File: config.mk
export PLATFORM = ihp-sg13g2
export DESIGN_NAME = counter_cmd_sequencer
export DESIGN_NICKNAME = d
export VERILOG_FILES = /design/src/rtl/counter_cmd_sequencer.sv
export SDC_FILE = /design/constraint.sdc
export NUM_CORES = 1
export LEC_CHECK = 0
export BUFFER_PORTS_ARGS = -buffer_cell sg13g2_buf_4
export CAP_MARGIN = 15
export CORE_ASPECT_RATIO = 1.1
export CORE_UTILIZATION = 48
export DETAILED_ROUTE_END_ITERATION = 10
export GPL_TIMING_DRIVEN = 0
export MAX_ROUTING_LAYER = Metal4
export PLACE_DENSITY = 0.75
export SYNTH_ARGS = -nofsm -noshare
export SYNTH_HDL_FRONTEND = slang
export SYNTH_SLANG_ARGS = --single-unit
export TNS_END_PERCENT = 1
File: constraint.sdc
create_clock -name clk -period 1 [get_ports clk]
set_input_delay 0.25 -clock clk [delete_from_list [all_inputs] [get_ports clk]]
set_output_delay 0.25 -clock clk [all_outputs]
set_load 0.01 [all_outputs]
File: src/rtl/counter_cmd_sequencer.sv
// Command-side initiator for a mod-MOD loadable up/down counter with a cycle-aligned count model.
// Define COUNTER_CMD_SEQ_CMP_EN to compare ctr_dataout against the model (sticky mismatch).
module counter_cmd_sequencer #(
    parameter int MOD   = 12,
    parameter int WIDTH = 4
) (
    input  logic             clk,
    input  logic             rst,
    input  logic             cmd_valid,
    output logic             cmd_ready,
    input  logic [1:0]       cmd_op,
    input  logic [WIDTH-1:0] cmd_arg,
    output logic             ctr_rst,
    output logic             ctr_load,
    output logic             ctr_mode,
    output logic [WIDTH-1:0] ctr_datain,
    input  logic [WIDTH-1:0] ctr_dataout,
    output logic [WIDTH-1:0] exp_count,
    output logic             busy,
    output logic             done,
    output logic             wrap,
    output logic             load_err,
    output logic             mismatch
);

    localparam logic [1:0] OP_LOAD = 2'b00;
    localparam logic [1:0] OP_UP   = 2'b01;
    localparam logic [1:0] OP_DOWN = 2'b10;
    localparam logic [WIDTH-1:0] MAX_VAL = WIDTH'(MOD - 1);

    typedef enum logic [1:0] {S_INIT, S_IDLE, S_RUN} state_t;

    state_t           state, state_nx;
    logic [1:0]       op, op_nx;
    logic [WIDTH-1:0] rem, rem_nx;
    logic [WIDTH-1:0] exp_nx, datain_nx;
    logic             load_nx, mode_nx, ready_nx, busy_nx, done_nx;
    logic             wrap_nx, load_err_nx, mismatch_nx;

    always_comb begin
        // The model steps on exactly the pins the counter samples at the same edge.
        if (ctr_rst)
            exp_nx = '0;
        else if (ctr_load)
            exp_nx = ctr_datain;
        else if (ctr_mode)
            exp_nx = (exp_count == MAX_VAL) ? '0 : exp_count + 1'b1;
        else
            exp_nx = (exp_count == '0) ? MAX_VAL : exp_count - 1'b1;
        wrap_nx = !ctr_rst && !ctr_load &&
                  (ctr_mode ? (exp_count == MAX_VAL) : (exp_count == '0));

        state_nx    = state;
        op_nx       = op;
        rem_nx      = rem;
        load_nx     = 1'b1;
        mode_nx     = 1'b0;
        datain_nx   = exp_nx;
        ready_nx    = 1'b0;
        busy_nx     = 1'b0;
        done_nx     = 1'b0;
        load_err_nx = 1'b0;

        unique case (state)
            S_INIT: begin
                state_nx = S_IDLE;
                ready_nx = 1'b1;
            end
            S_IDLE: begin
                if (cmd_valid && cmd_ready) begin
                    state_nx = S_RUN;
                    busy_nx  = 1'b1;
                    op_nx    = cmd_op;
                    rem_nx   = (cmd_arg == '0) ? '0 : cmd_arg - 1'b1;
                    unique case (cmd_op)
                        OP_LOAD: begin
                            rem_nx      = '0;
                            datain_nx   = (cmd_arg > MAX_VAL) ? MAX_VAL : cmd_arg;
                            load_err_nx = (cmd_arg > MAX_VAL);
                        end
                        OP_UP: begin
                            if (cmd_arg != '0) begin
                                load_nx = 1'b0;
                                mode_nx = 1'b1;
                            end
                        end
                        OP_DOWN: begin
                            if (cmd_arg != '0)
                                load_nx = 1'b0;
                        end
                        default: ;
                    endcase
                end else begin
                    ready_nx = 1'b1;
                end
            end
            S_RUN: begin
                if (rem == '0) begin
                    state_nx = S_IDLE;
                    ready_nx = 1'b1;
                    done_nx  = 1'b1;
                end else begin
                    rem_nx  = rem - 1'b1;
                    busy_nx = 1'b1;
                    if (op == OP_UP) begin
                        load_nx = 1'b0;
                        mode_nx = 1'b1;
                    end else if (op == OP_DOWN) begin
                        load_nx = 1'b0;
                    end
                end
            end
            default: state_nx = S_INIT;
        endcase
    end

`ifdef COUNTER_CMD_SEQ_CMP_EN
    assign mismatch_nx = mismatch | ((state != S_INIT) && (ctr_dataout != exp_count));
`else
    logic unused_dataout;
    assign unused_dataout = ^ctr_dataout;
    assign mismatch_nx    = 1'b0;
`endif

    always_ff @(posedge clk) begin
        if (!rst) begin
            state      <= S_INIT;
            op         <= OP_LOAD;
            rem        <= '0;
            ctr_rst    <= 1'b1;
            ctr_load   <= 1'b0;
            ctr_mode   <= 1'b0;
            ctr_datain <= '0;
            exp_count  <= '0;
            cmd_ready  <= 1'b0;
            busy       <= 1'b0;
            done       <= 1'b0;
            wrap       <= 1'b0;
            load_err   <= 1'b0;
            mismatch   <= 1'b0;
        end else begin
            state      <= state_nx;
            op         <= op_nx;
            rem        <= rem_nx;
            ctr_rst    <= 1'b0;
            ctr_load   <= load_nx;
            ctr_mode   <= mode_nx;
            ctr_datain <= datain_nx;
            exp_count  <= exp_nx;
            cmd_ready  <= ready_nx;
            busy       <= busy_nx;
            done       <= done_nx;
            wrap       <= wrap_nx;
            load_err   <= load_err_nx;
            mismatch   <= mismatch_nx;
        end
    end

endmodule

File: ihp-sg13g2_excerpts/config.mk
# Some lines of ihp-sg13g2/config.mk
# The design's config.mk overrides what is set with ?=.
export DONT_USE_CELLS += \
sg13g2_lgcp_1 \
sg13g2_sighold \
sg13g2_slgcp_1 \
sg13g2_dfrbp_2
export CORE_MARGIN ?= 17.5
export PLACE_DENSITY ?= 0.65
export MIN_ROUTING_LAYER    ?= Metal2
export MAX_ROUTING_LAYER    ?= Metal5
File: ihp-sg13g2_excerpts/tech.lef
# Some lines of ihp-sg13g2/lef/sg13g2_tech.lef
LAYER Metal2
  TYPE ROUTING ;
  DIRECTION VERTICAL ;
  PITCH 0.48 ;
  WIDTH 0.20 ;
END Metal2
LAYER Metal3
  TYPE ROUTING ;
  DIRECTION HORIZONTAL ;
  PITCH 0.42 ;
  WIDTH 0.20 ;
END Metal3
LAYER Metal4
  TYPE ROUTING ;
  DIRECTION VERTICAL ;
  PITCH 0.48 ;
  WIDTH 0.20 ;
END Metal4
LAYER Metal5
  TYPE ROUTING ;
  DIRECTION HORIZONTAL ;
  PITCH 0.42 ;
  WIDTH 0.20 ;
END Metal5
# Some lines of ihp-sg13g2/lef/sg13g2_stdcell.lef
SITE CoreSite
  CLASS CORE ;
  SIZE 0.48 BY 3.78 ;
END CoreSite
File: ihp-sg13g2_excerpts/setRC.tcl
# Some lines of ihp-sg13g2/setRC.tcl
# Resistance in kohm and capacitance in pF, per um of wire. Final timing uses extracted values instead.
set_layer_rc -layer Metal2 -resistance 2.53519E-03 -capacitance 1.69121E-04
set_layer_rc -layer Metal3 -resistance 1.54329E-03 -capacitance 1.82832E-04
set_layer_rc -layer Metal4 -resistance 6.31424E-04 -capacitance 1.66454E-04
set_layer_rc -layer Metal5 -resistance 6.84051E-04 -capacitance 8.57431E-05
set_wire_rc -signal -resistance 2.07259E-03 -capacitance 1.73072E-04
set_wire_rc -clock -resistance 2.48603E-03 -capacitance 1.44812E-04
File: ihp-sg13g2_excerpts/cells.lib
/* Parts of the Liberty data used for synthesis and timing (excerpt, values as in the source).
   Cells: for some kinds of gate, the type with the most total area after synthesis (run 1). Some
   cells of the worst setup path after synthesis (run 1) are included. Some of that path's arcs have
   their delay table, in full. Where several tables fit an arc's edges, the slowest sets its delay;
   tables that set no delay on this path are left out. Further tables are examples, with their first
   few index points only. Everything else is left out. */
/* ihp-sg13g2/lib/sg13g2_stdcell_typ_1p20V_25C.lib */
library (sg13g2_stdcell_typ_1p20V_25C) {
  delay_model : table_lookup;
  capacitive_load_unit (1,pf);
  leakage_power_unit : "1pW";
  time_unit : "1ns";
  voltage_unit : "1V";
  input_threshold_pct_fall : 50;
  input_threshold_pct_rise : 50;
  nom_temperature : 25;
  nom_voltage : 1.2;
  output_threshold_pct_fall : 50;
  output_threshold_pct_rise : 50;
  slew_lower_threshold_pct_fall : 20;
  slew_lower_threshold_pct_rise : 20;
  slew_upper_threshold_pct_fall : 80;
  slew_upper_threshold_pct_rise : 80;
  operating_conditions (sg13g2_stdcell_typ_1p20V_25C) {
    process : 1;
    temperature : 25;
    voltage : 1.2;
  }
  power_lut_template (POWER_7x7ds1) {
    variable_1 : input_transition_time;
    variable_2 : total_output_net_capacitance;
  }
  lu_table_template (TIMING_DELAY_7x7ds1) {
    variable_1 : input_net_transition;
    variable_2 : total_output_net_capacitance;
  }
  power_lut_template (passive_POWER_7x1ds1) {
    variable_1 : input_transition_time;
  }
  cell (sg13g2_a21oi_1) {
    area : 9.072;
    cell_leakage_power : 114.477;
    pin (Y) {
      direction : "output";
      function : "!((A1*A2)+B1)";
      max_capacitance : 0.3;
      timing () {
        related_pin : "B1";
        timing_sense : negative_unate;
        timing_type : combinational;
        when : "(A1 * !A2)";
        cell_rise (TIMING_DELAY_7x7ds1) {
          index_1 ("0.0186, 0.0966, 0.174, 0.3294, 0.6408, 1.263, 2.5074");
          index_2 ("0.001, 0.0234, 0.039, 0.0648, 0.108, 0.18, 0.3");
          values ( \
            "0.0442518, 0.177882, 0.26846, 0.41776, 0.667508, 1.08338, 1.7764", \
            "0.0714742, 0.213119, 0.303945, 0.453705, 0.703854, 1.11994, 1.81422", \
            "0.0880628, 0.246723, 0.338496, 0.488213, 0.738568, 1.15557, 1.84807", \
            "0.110441, 0.306734, 0.407092, 0.56081, 0.811394, 1.22783, 1.92065", \
            "0.141166, 0.397947, 0.520893, 0.695059, 0.958079, 1.3774, 2.0701", \
            "0.181362, 0.523613, 0.681658, 0.900786, 1.2082, 1.66193, 2.36418", \
            "0.233712, 0.687653, 0.901985, 1.1898, 1.58521, 2.13159, 2.91669" \
          );
        }
      }
      internal_power () {
        related_pin : "B1";
        rise_power (POWER_7x7ds1) {
          index_1 ("0.0186, 0.0966");
          index_2 ("0.001, 0.0234");
          values ( \
            "0.00220478, 0.00264468", \
            "0.00214634, 0.00240001" \
          );
        }
      }
    }
    pin (A1) {
      direction : "input";
      capacitance : 0.00301392;
      rise_capacitance : 0.00298592;
      fall_capacitance : 0.00304192;
    }
    pin (A2) {
      direction : "input";
      capacitance : 0.00304949;
      rise_capacitance : 0.00309582;
      fall_capacitance : 0.00300316;
    }
    pin (B1) {
      direction : "input";
      capacitance : 0.00287829;
      rise_capacitance : 0.0029488;
      fall_capacitance : 0.00280779;
    }
  }
  cell (sg13g2_buf_4) {
    area : 14.5152;
    pin (X) {
      direction : "output";
      function : "A";
      max_capacitance : 1.2;
      timing () {
        related_pin : "A";
        timing_sense : positive_unate;
        timing_type : combinational;
        cell_fall (TIMING_DELAY_7x7ds1) {
          index_1 ("0.0186, 0.0966, 0.174, 0.3294, 0.6408, 1.263, 2.5074");
          index_2 ("0.001, 0.0936, 0.156, 0.2592, 0.432, 0.72, 1.2");
          values ( \
            "0.0624446, 0.126646, 0.162059, 0.219971, 0.3164, 0.47678, 0.744084", \
            "0.0998451, 0.165055, 0.200625, 0.258456, 0.354944, 0.515315, 0.782426", \
            "0.124525, 0.191821, 0.227359, 0.285247, 0.381483, 0.541902, 0.809068", \
            "0.159644, 0.231784, 0.267445, 0.325087, 0.421314, 0.581694, 0.848629", \
            "0.206049, 0.287523, 0.324136, 0.381138, 0.476863, 0.636349, 0.903047", \
            "0.260422, 0.356317, 0.393672, 0.451581, 0.546171, 0.704788, 0.970741", \
            "0.316414, 0.433542, 0.476436, 0.536923, 0.632485, 0.792146, 1.05667" \
          );
        }
      }
    }
    pin (A) {
      direction : "input";
      capacitance : 0.00370215;
      rise_capacitance : 0.0038592;
      fall_capacitance : 0.00354511;
    }
  }
  cell (sg13g2_dfrbpq_1) {
    area : 48.9888;
    cell_leakage_power : 510.516;
    pin (Q) {
      direction : "output";
      function : "IQ";
      max_capacitance : 0.3;
    }
    pin (CLK) {
      direction : "input";
      capacitance : 0.00276968;
      rise_capacitance : 0.00296935;
      fall_capacitance : 0.00253673;
      internal_power () {
        rise_power (passive_POWER_7x1ds1) {
          index_1 ("0.0186, 0.0966");
          values ( \
            "0.0110468, 0.0106605" \
          );
        }
      }
    }
    pin (D) {
      direction : "input";
      capacitance : 0.00141962;
      rise_capacitance : 0.00140953;
      fall_capacitance : 0.00142972;
    }
    pin (RESET_B) {
      direction : "input";
      capacitance : 0.00508666;
      rise_capacitance : 0.00509659;
      fall_capacitance : 0.00507838;
    }
    ff (IQ,IQN) {
      clear : "RESET_B'";
      clocked_on : "CLK";
      next_state : "D";
    }
  }
  cell (sg13g2_nand2b_1) {
    area : 9.072;
    cell_leakage_power : 128.618;
    pin (Y) {
      direction : "output";
      function : "!(!A_N*B)";
      max_capacitance : 0.3;
      timing () {
        related_pin : "A_N";
        timing_sense : positive_unate;
        timing_type : combinational;
        cell_fall (TIMING_DELAY_7x7ds1) {
          index_1 ("0.0186, 0.0966, 0.174, 0.3294, 0.6408, 1.263, 2.5074");
          index_2 ("0.001, 0.0234, 0.039, 0.0648, 0.108, 0.18, 0.3");
          values ( \
            "0.0626503, 0.158686, 0.222765, 0.32854, 0.505194, 0.799829, 1.29049", \
            "0.0948581, 0.191487, 0.25572, 0.361616, 0.538731, 0.83314, 1.32399", \
            "0.11484, 0.211766, 0.276001, 0.381948, 0.558875, 0.853438, 1.34449", \
            "0.142651, 0.240671, 0.305152, 0.411212, 0.588038, 0.882696, 1.37386", \
            "0.179495, 0.280579, 0.34457, 0.450354, 0.627321, 0.922105, 1.41301", \
            "0.224471, 0.333789, 0.397423, 0.502937, 0.67897, 0.973889, 1.46451", \
            "0.27708, 0.403655, 0.467955, 0.573956, 0.750569, 1.04411, 1.53455" \
          );
        }
      }
    }
    pin (A_N) {
      direction : "input";
      capacitance : 0.00224218;
      rise_capacitance : 0.0022721;
      fall_capacitance : 0.00221226;
    }
    pin (B) {
      direction : "input";
      capacitance : 0.00302537;
      rise_capacitance : 0.00314371;
      fall_capacitance : 0.00290704;
    }
  }
  cell (sg13g2_nor2_1) {
    area : 7.2576;
    cell_leakage_power : 82.9235;
    pin (Y) {
      direction : "output";
      function : "!(A+B)";
      max_capacitance : 0.3;
    }
    pin (A) {
      direction : "input";
      capacitance : 0.00304068;
      rise_capacitance : 0.00301218;
      fall_capacitance : 0.00306918;
    }
    pin (B) {
      direction : "input";
      capacitance : 0.00291906;
      rise_capacitance : 0.00299277;
      fall_capacitance : 0.00284534;
    }
  }
  cell (sg13g2_o21ai_1) {
    area : 9.072;
    cell_leakage_power : 126.64;
    pin (Y) {
      direction : "output";
      function : "!((A1+A2)*B1)";
      max_capacitance : 0.3;
    }
    pin (A1) {
      direction : "input";
      capacitance : 0.00337155;
      rise_capacitance : 0.00346418;
      fall_capacitance : 0.00327892;
    }
    pin (A2) {
      direction : "input";
      capacitance : 0.0033406;
      rise_capacitance : 0.00352754;
      fall_capacitance : 0.00315366;
    }
    pin (B1) {
      direction : "input";
      capacitance : 0.00320963;
      rise_capacitance : 0.00329962;
      fall_capacitance : 0.00311964;
    }
  }
}
The excerpt's cells in the synthesized netlist (run 1)
Cells by type
  dfrbpq_1: count 24, total area 1175.7 um2
  a21oi_1: count 18, total area 163.3 um2
  nor2_1: count 13, total area 94.3 um2
  nand2b_1: count 10, total area 90.7 um2
  o21ai_1: count 7, total area 63.5 um2
  buf_4: count 1, total area 14.5 um2
  types not in the excerpt (25): count 77, total area 774.6 um2
  total: count 150, total area 2376.8 um2

Cell delays on the worst setup path before layout (run 1)
Ideal clock, no wire load.
Start of the path
  path kind: input-to-reg
  input arrival: 0.2500 ns
Arcs
  nand3_1: timing arc B to Y, edges rise to fall, slew at the input 0.0000 ns, output load 0.0139 pF, cell delay 0.1236 ns, arrival at the output 0.3736 ns
  nand2b_1: timing arc A_N to Y, edges fall to fall, slew at the input 0.1403 ns, output load 0.0064 pF, cell delay 0.1293 ns, arrival at the output 0.5029 ns
  buf_4: timing arc A to X, edges fall to fall, slew at the input 0.0544 ns, output load 0.0293 pF, cell delay 0.0993 ns, arrival at the output 0.6022 ns
  a21oi_1: timing arc B1 to Y, edges fall to rise, slew at the input 0.0380 ns, output load 0.0031 pF, cell delay 0.0636 ns, arrival at the output 0.6659 ns
  a221oi_1: timing arc B2 to Y, edges rise to fall, slew at the input 0.0558 ns, output load 0.0030 pF, cell delay 0.0732 ns, arrival at the output 0.7390 ns
  nor3_1: timing arc B to Y, edges fall to rise, slew at the input 0.0734 ns, output load 0.0014 pF, cell delay 0.0927 ns, arrival at the output 0.8317 ns
End of the path
  arrival time: 0.8317 ns
  required time: 0.8702 ns
  slack: 0.0385 ns

==> impl_results.md, run 1 <==
- Routing usage on Metal3: 8.652%
- Max-cap violations: 0
- Clock Skew: 0.006640 ns
- Metal2 usage: 16.65%
- Worst-path maximum fanout: 8
- Failing checks: setup timing
- Rows: 19
- Synth area leaders: dfrbpq_1, a21oi_1, nor2_1
- Pwr/cell area: 628.1 mW/mm2
- Overall routing resource usage: 8.458%
- Most frequent cells in the layout: buf_4, tiehi, dfrbpq_1, a21oi_1, buf_1
- CTS H-Tree Depth: 2
- Avg WL per Cell: 21.02 um
- Post-DRT Antenna Nets: 0
- Worst-Skew Late Latency: 0.19 ns
- Setup crit start kind: register
- Via count: 1253
- WL Metal4: 220 um
- Crit path capture type: register
- Die height: 108.8 um
- Worst hold slack: 0.2345 ns
- Leakage power: 0.1201 uW
- Busiest grt layer: Metal2
- Slew @ Worst Pin: 0.1843 ns
- Total grt overflow: 0
- Largest net degree at the start of global routing: 9
- Arrival @ worst endpoint: 1.09 ns
- DRC: 0
- Initial DRC Count: 92
- Synth Register Bits: 24
- Cell count after synthesis: 150
- Core area: 0.004792 mm2
- TritonCTS sink count: 24
- Minimum clock period: 1.022 ns
- Synth-to-layout area growth: 33.44%
- Ports: 30
- Final instance area: 0.003172 mm2
- Final setup fails: 3
- Share of cells above drive strength 1: 23.50%
- Post-Layout Cell Count: 217
- Metal3 Routed Length: 1872 um
- Routed vias/inst: 5.774
- Routed WL: 4562 um
- Post-DP HPWL: 3404 um
- Status: finished, violations left
- Yosys top cell by area: dfrbpq_1
- Cts bufs inserted: 5
- GPL Wtd Cong: 0.5922
- First-pass GRT wire length: 7387 um
- Initial Utilization: 49.60%
- Setup CP Type: reg2reg
- CTS Hold Buffers Added: 0
- CTS tree: done
- Vias in the first global route: 1216
- Wire length on Metal2: 2468 um
- Post-synthesis sequential area ratio: 49.47%
- Slew Limit Fails: 0
- PnR worst setup slack: -0.02240 ns
- Slew headroom: 92.65%
- Full die area: 0.01111 mm2
- Cell Area, Synth: 0.002377 mm2
- Final cycle utilization of the critical path: 102.2%
- RSZ-0062 raised after global routing: yes
- Avg Cell Area, Syn: 15.85 um2
- Synth top area share: 49.47%
- Fmax: 0.9781 GHz
- Yosys Warn Count: 1
- Initial antenna violation count: 0
- Most common cell after layout, fill and taps aside: buf_4
- Crit path required time: 1.07 ns
- NumNets Final: 232
- Placed insts: 202
- Worst VDD drop: 7.223 mV
- Post-DP Area: 0.002928 mm2
- Root Buffer: buf_4
- Die W: 102.1 um
- CTS Buffer Depth: 2
- Pins over their fanout limit: 0
- Clock Pin Slew Worst Setup and Hold Paths: 0.05 ns
- N_diodes: 0
- Final hold vios: 0
- DR pass1 iterations: 4
- PortBufs: 24
- Cell variety after synth: 31
- Metal4 Resource Use GR: 0%
- Hold Crit Class: in2reg
- Tapcells: 0
==> path summary, 6_finish.rpt <==
check / slack [ns] / cells past startpoint / to / from
worst max-delay path: -0.02 / 7 / exp_count[3]$_SDFF_PN0_ / exp_count[1]$_SDFF_PN0_
worst min-delay path: 0.23 / 3 / ctr_load$_SDFF_PN0_ / rst
worst max register to register: -0.02 / 7 / exp_count[3]$_SDFF_PN0_ / exp_count[1]$_SDFF_PN0_
worst min register to register: 0.33 / 2 / exp_count[2]$_SDFF_PN0_ / ctr_datain[2]$_SDFF_PN0_
==> metal layers <==
| layer | vias to the layer above | part of all wire (%) |
|---|---|---|
| Metal1 | 648 | - |
| Metal2 | 556 | 54 |
| Metal3 | 49 | 41 |
| Metal4 | 0 | 4.8 |
| Metal5 | - | 0 |
==> cell families after synthesis <==
family,count (synthesis),share of synthesized area [%]
other,2,0.6107
multiplexers,3,2.290
XOR/XNOR,4,2.443
buffers and inverters,16,4.428
AND/OR/NAND/NOR,66,25.65
flip-flops,24,49.47
AO/OA/AOI/OAI,35,15.11
==> critical path, cell delays in order, from the launching register on <==
cell and delay, ns:
dfrbpq_2 0.20, buf_8 0.08, buf_1 0.07, nand3_1 0.12, and3_1 0.13, a221oi_1 0.12, mux2_1 0.14, nor2_1 0.03
==> cells in the mapped netlist <==
master	instances
a21o_1	1
a21oi_1	18
a221oi_1	6
a22oi_1	3
and2_1	2
and3_1	3
buf_1	3
buf_2	1
buf_4	1
dfrbpq_1	24
inv_1	11
mux2_1	3
nand2_1	12
nand2b_1	10
nand2b_2	1
nand3_1	5
nand3b_1	1
nand4_1	1
nor2_1	13
nor2b_1	3
nor3_1	4
nor3_2	2
nor4_1	4
o21ai_1	7
or2_1	2
or3_1	2
or3_2	1
tiehi	1
tielo	1
xnor2_1	2
xor2_1	2
==> where the power goes <==
part	switching, uW	total (uW)	internal (uW)
clock network	203	388	184
registers	23.0	1370	1340
logic	115	237	122
==> registers in the layout, summed over array words and instances, names as in the netlist <==
signal,flops
rem,4
wrap,1
busy,1
ctr_mode,1
cmd_ready,1
op,2
done,1
state,2
load_err,1
ctr_rst,1
exp_count,4
ctr_datain,4
ctr_load,1
==> cell type report <==
cell class | count | area, um2
buffer | 5 | 45.36
clock buffer | 5 | 72.58
fill | 244 | 1620
inverter | 11 | 59.88
multi-input combinational | 108 | 1110
sequential | 24 | 1187
tie | 25 | 181.4
timing repair buffer | 39 | 515.3
==> timing repair <==
item / in CTS / in global routing
pin swaps: 3 / 8
gates resized for setup: 8 / 12
setup buffers: 2 / 8
hold endpoints to repair: 0 / 0
endpoints found under the setup margin: 13 / 12
==> per-stage QoR <==
| stage | utilization (%) | total power, uW | worst slack (ns) | setup TNS (ns) |
|---|---|---|---|---|
| detailed placement | 61.11 | 1588 | -0.2672 | -1.804 |
| global placement | 60.36 | 1579 | -0.1265 | -0.9461 |
| CTS | 64.03 | 1984 | -0.05851 | -0.07757 |
| global route | 66.19 | 2069 | -0.1000 | -0.4615 |
| finish | 66.19 | 1992 | -0.02240 | -0.04434 |
| floorplan | - | 1496 | 0.03848 | 0 |
(Power assumes the default switching activity.)
==> run 2: changes to the inputs <==
--- a/config.mk
+++ b/config.mk
@@ -12,7 +12,7 @@
 export DETAILED_ROUTE_END_ITERATION = 10
 export GPL_TIMING_DRIVEN = 0
 export MAX_ROUTING_LAYER = Metal4
-export PLACE_DENSITY = 0.75
+export PLACE_DENSITY = 0.72
 export SYNTH_ARGS = -nofsm -noshare
 export SYNTH_HDL_FRONTEND = slang
 export SYNTH_SLANG_ARGS = --single-unit
==> constraint.sdc (replaced) <==
create_clock -name clk -period 1.2 [get_ports clk]
set_input_delay 0.3 -clock clk [delete_from_list [all_inputs] [get_ports clk]]
set_output_delay 0.3 -clock clk [all_outputs]
set_load 0.01 [all_outputs]
==> run 2 against run 1 <==
  * The flow now finishes without violations
  * Power down 19%
  * Sequential power is 18% lower
  * Clock skew down 0.0037 ns
  * Combinational power shrank 24%
  * Via count fell by 5.9%
  * Cell count is 3.7% lower
  * Non-clock buffer count is 8 lower
  * Count of clock-buffer cells in the layout unchanged
  * Fmax shrank 9.1%
  * Critical path type unchanged
  * Largest cell class unchanged
  * Highest routed layer unchanged
==> impl_results.md, run 2 (synthesis results as in run 1) <==
- Status: complete, no violations
- Fin util: 63.01%
- Final hold vios: 0
- Hold Crit Class: reg2reg
- Slew headroom: 86.00%
- Avg WL per Cell: 20.96 um
- Crit path required time: 1.25 ns
- Core area: 0.004792 mm2
- Crit path capture type: register
- Fmax: 0.8892 GHz
- CTS tree: done
- Largest net degree at the start of global routing: 9
- Post-DP Area: 0.002928 mm2
- PortBufs: 24
- Root Buffer: buf_4
- Setup CP Type: reg2reg
- Ports: 30
- GPL Wtd Cong: 0.5825
- Tapcells: 0
- Post-DRT Antenna Nets: 0
- Vias in the first global route: 1137
- Die W: 102.1 um
- Arrival @ worst endpoint: 1.18 ns
- NumNets Final: 224
- DRC: 0
- Hold Path Depth: 1
- Share of cells above drive strength 1: 17.70%
- Pwr/cell area: 537.4 mW/mm2
- Initial DRC Count: 104
- Final instance area: 0.003019 mm2
- Routed vias/inst: 5.641
- Most frequent cells in the layout: buf_4, dfrbpq_1, tiehi, a21oi_1, nor2_1
- Overall routing resource usage: 8.393%
- Post-DP HPWL: 3549 um
- Initial antenna violation count: 0
- Worst reg2reg setup slack: 0.08 ns
- Hold path start: exp_count[2]$_SDFF_PN0_
- First-pass GRT wire length: 7236 um
- Initial Utilization: 49.60%
- Full die area: 0.01111 mm2
- Slew Limit Fails: 0
- Regs by FF count: ctr_datain x4, exp_count x4, rem x4
- Leakage power: 0.1225 uW
- Post-route setup TNS: 0 ns
- Worst-Skew Late Latency: 0.19 ns
- Cts bufs inserted: 5
- R2R cell count: 7
- Die height: 108.8 um
- Worst-path maximum fanout: 8
- CTS Buffer Depth: 2
- Pins over their fanout limit: 0
- Total grt overflow: 0
- Clock Skew: 0.002949 ns
- CTS H-Tree Depth: 2
- Post-Layout Cell Count: 209
- Placed insts: 202
- Setup crit start kind: register
- Hold Path End: wrap$_SDFF_PN0_
- Via count: 1179
- Clock Pin Slew Worst Setup and Hold Paths: 0.04 ns
- Max-cap violations: 0
- Final cycle utilization of the critical path: 93.71%
- Rows: 19
- Final setup fails: 0
- Most common cell after layout, fill and taps aside: buf_4
- DR pass1 iterations: 4
- Routed WL: 4380 um
- R2R Path End: rem[2]$_SDFFE_PN0P_
- N_diodes: 0
- Fill cells: 272
- Worst VDD drop: 5.975 mV
- Critical R2R Launch: state[0]$_SDFFE_PN0P_
- Synth-to-layout area growth: 27.02%
- TritonCTS sink count: 24
- Minimum clock period: 1.125 ns
- Slew @ Worst Pin: 0.3511 ns
==> run 2: cell count changes in the layout (fill, tap and decap cells not counted), sizes merged <==
cell / before / now
buf: 49 / 41
==> run 2: power breakdown <==
| group | switching (uW) | internal [uW] |
|---|---|---|
| combinational | 91.8 | 89.0 |
| sequential | 17.7 | 1120 |
| clock | 154 | 153 |
==> run 2: area by class of cell <==
class,instances,area (um2),area share [%]
Tie cell,25,181.4,6.010
Timing Repair Buffer,31,402.8,13.34
Buffer,5,45.36,1.502
Multi-Input combinational cell,108,1081,35.82
Sequential cell,24,1176,38.94
Clock buffer,5,72.58,2.404
Inverter,11,59.88,1.983
==> run 2: what timing repair did <==
item	CTS	global route
hold buffers	0	0
setup buffers	0	2
endpoints found under the setup margin	0	3
hold endpoints to repair	0	0
gates resized for setup	0	2
==> run 2: worst max-delay path: stages, from the launching register on <==
cell	delay, ns
dfrbpq_1	0.21
nand3_1	0.17
nand2b_1	0.14
buf_4	0.09
buf_2	0.11
a21oi_1	0.08
a221oi_1	0.08
nor3_1	0.12
==> run 2: how the worst max path moves through the flow <==
stage	depth (start not counted)	to	slack, ns	startpoint
detailed placement	8	rem[2]$_SDFFE_PN0P_	-0.13	cmd_valid
global route	7	rem[1]$_SDFFE_PN0P_	-0.004	state[0]$_SDFFE_PN0P_
floorplan	6	rem[2]$_SDFFE_PN0P_	0.19	cmd_valid
CTS	7	rem[2]$_SDFFE_PN0P_	0.003	state[0]$_SDFFE_PN0P_
global placement	7	ctr_datain[3]$_SDFF_PN0_	0.02	cmd_op[1]
finish	7	rem[2]$_SDFFE_PN0P_	0.08	state[0]$_SDFFE_PN0P_
==> run 2: per-stage QoR <==
stage               power (uW)  hold slack (ns)  worst slack, ns
floorplan                 1247           0.2934           0.1885
global placement          1316           0.3080          0.02136
detailed placement        1325           0.2568          -0.1307
CTS                       1640           0.2690         0.003451
global route              1701           0.2727        -0.004444
finish                    1623           0.2669          0.07545
==> run 2: layer usage <==
layer	vias up	part of all wire, %	global-route usage [%]	wire length (um)
Metal4	0	5.0	0.2629	217
Metal3	36	36	7.141	1575
Metal5	-	0	-	0
Metal1	632	-	-	-
Metal2	511	59	18.23	2587
==> run 3: changes to the inputs <==
--- a/config.mk
+++ b/config.mk
@@ -8,11 +8,10 @@
 export BUFFER_PORTS_ARGS = -buffer_cell sg13g2_buf_4
 export CAP_MARGIN = 15
 export CORE_ASPECT_RATIO = 1.1
-export CORE_UTILIZATION = 48
+export CORE_UTILIZATION = 40
 export DETAILED_ROUTE_END_ITERATION = 10
 export GPL_TIMING_DRIVEN = 0
 export MAX_ROUTING_LAYER = Metal4
-export PLACE_DENSITY = 0.72
 export SYNTH_ARGS = -nofsm -noshare
 export SYNTH_HDL_FRONTEND = slang
 export SYNTH_SLANG_ARGS = --single-unit
==> run 3 against run 2 <==
  * Sequential cell count did not move
  * Sequential share of layout area rose by 0.13 points
  * Clock power rose by 2%
  * Critical path type unchanged
  * Critical endpoint is now rem[0]$_SDFFE_PN0P_
  * Largest power group unchanged
==> impl_results.md, run 3 (synthesis results as in run 1) <==
- Status: complete, no violations
- Placed insts: 202
- Regs by FF count: ctr_datain x4, exp_count x4, rem x4
- Setup crit start kind: register
- Total grt overflow: 0
- Worst VDD drop: 3.103 mV
- Initial Utilization: 41.04%
- Post-DP HPWL: 3501 um
- Die W: 108.5 um
- Slew @ Worst Pin: 0.3141 ns
- Tapcells: 0
- Metal3 Routed Length: 1662 um
- Cts bufs inserted: 5
- Final hold vios: 0
- PortBufs: 24
- Slew Limit Fails: 0
- CTS Hold Buffers Added: 0
- Largest net degree at the start of global routing: 9
- Vias in the first global route: 1147
- Fill cells: 352
- Pre-CTS WS: -0.1206 ns
- Max-cap violations: 0
- Crit path required time: 1.27 ns
- Arrival @ worst endpoint: 1.16 ns
- Via count: 1169
- Core area: 0.005792 mm2
- Clock Pin Slew Worst Setup and Hold Paths: 0.04 ns
- Minimum clock period: 1.091 ns
- Synth-to-layout area growth: 26.79%
- Root Buffer: buf_4
- Die height: 115.9 um
- Overall routing resource usage: 7.090%
- Post-Layout Cell Count: 208
- Fin util: 52.04%
- Most common cell after layout, fill and taps aside: buf_4
- Initial DRC Count: 109
- DRC: 0
- Routed WL: 4296 um
- Avg WL per Cell: 20.65 um
- Leakage power: 0.1850 uW
- Hold Crit Class: in2reg
- Final instance area: 0.003014 mm2
- Clock Skew: 0.003952 ns
- Initial antenna violation count: 0
- Post-DP Area: 0.002928 mm2
- Slew headroom: 87.47%
- PnR worst setup slack: 0.1090 ns
- Setup CP Type: reg2reg
- Post-DRT Antenna Nets: 0
- First-pass GRT wire length: 7113 um
- RSZ-0062 raised after global routing: no
- NumNets Final: 223
- TritonCTS sink count: 24
- Worst-Skew Late Latency: 0.19 ns
- Ports: 30
- CTS H-Tree Depth: 2
- WL Metal4: 115 um
- Pins over their fanout limit: 0
- Worst-path maximum fanout: 6
- CTS Buffer Depth: 2
- Routed vias/inst: 5.620
- Fmax: 0.9166 GHz
- Final cycle utilization of the critical path: 90.92%
- GPL Wtd Cong: 0.6046
- N_diodes: 0
- Final setup fails: 0
- Wire length on Metal2: 2518 um
- Crit path capture type: register
- Full die area: 0.01257 mm2
- Rows: 21
- DR pass1 iterations: 4
- Share of cells above drive strength 1: 18.27%
- CTS tree: done
- Pwr/cell area: 540.5 mW/mm2
- Worst hold slack: 0.2840 ns
- Most frequent cells in the layout: buf_4, tiehi, dfrbpq_1, a21oi_1, nor2_1
==> run 3: changes by cell type in the layout (fill, tap and decap cells not counted) <==
cell      change
buf_1         -1
dfrbpq_1      -1
dfrbpq_2      +1
==> run 3: timing repair <==
action	CTS	global route
resized for setup	0	3
setup buffers	0	1
setup endpoints to repair	0	4
==> run 3: critical path: stages, from the launching register on <==
cell	delay, ns
dfrbpq_1	0.24
nor2b_1	0.27
nand2b_2	0.15
a221oi_1	0.18
a21oi_1	0.06
nor2_1	0.07
==> run 3: per-stage QoR <==
stage	total power [uW]	setup TNS, ns
finish	1629	0
global route	1694	0
CTS	1643	0
detailed placement	1326	-0.2037
global placement	1318	0
floorplan	1247	0
==> run 3: layout make-up <==
cell class	instances	area, um2	share of cell area [%]
plain buffers	5	45.36	1.505
clock buffers	5	72.58	2.408
inverters	11	59.88	1.987
multi-input cells	108	1081	35.88
flip-flops and latches	24	1178	39.07
tie cells	25	181.4	6.020
repair buffers	30	395.5	13.12
==> run 3: path summary, 6_finish.rpt <==
| kind | from | endpoint | slack [ns] | cells past startpoint |
|---|---|---|---|---|
| max | state[1]$_SDFFE_PN0P_ | rem[0]$_SDFFE_PN0P_ | 0.11 | 5 |
| min | rst | ctr_load$_SDFF_PN0_ | 0.28 | 3 |
| max reg2reg | state[1]$_SDFFE_PN0P_ | rem[0]$_SDFFE_PN0P_ | 0.11 | 5 |
| min reg2reg | op[1]$_SDFFE_PN0P_ | op[1]$_SDFFE_PN0P_ | 0.33 | 2 |
==> run 3: power breakdown <==
part / switching (uW) / total (uW) / internal [uW]
Combinational: 91.5 / 181 / 89.0
Sequential: 17.5 / 1140 / 1120
Clock: 160 / 313 / 153
Total: 269 / 1630 / 1360
==> run 3: metal layers <==
metal   track usage, %  part of all wire, %
Metal5               -                    0
Metal4               0                  2.7
Metal2           14.45                   59
Metal3           6.889                   39
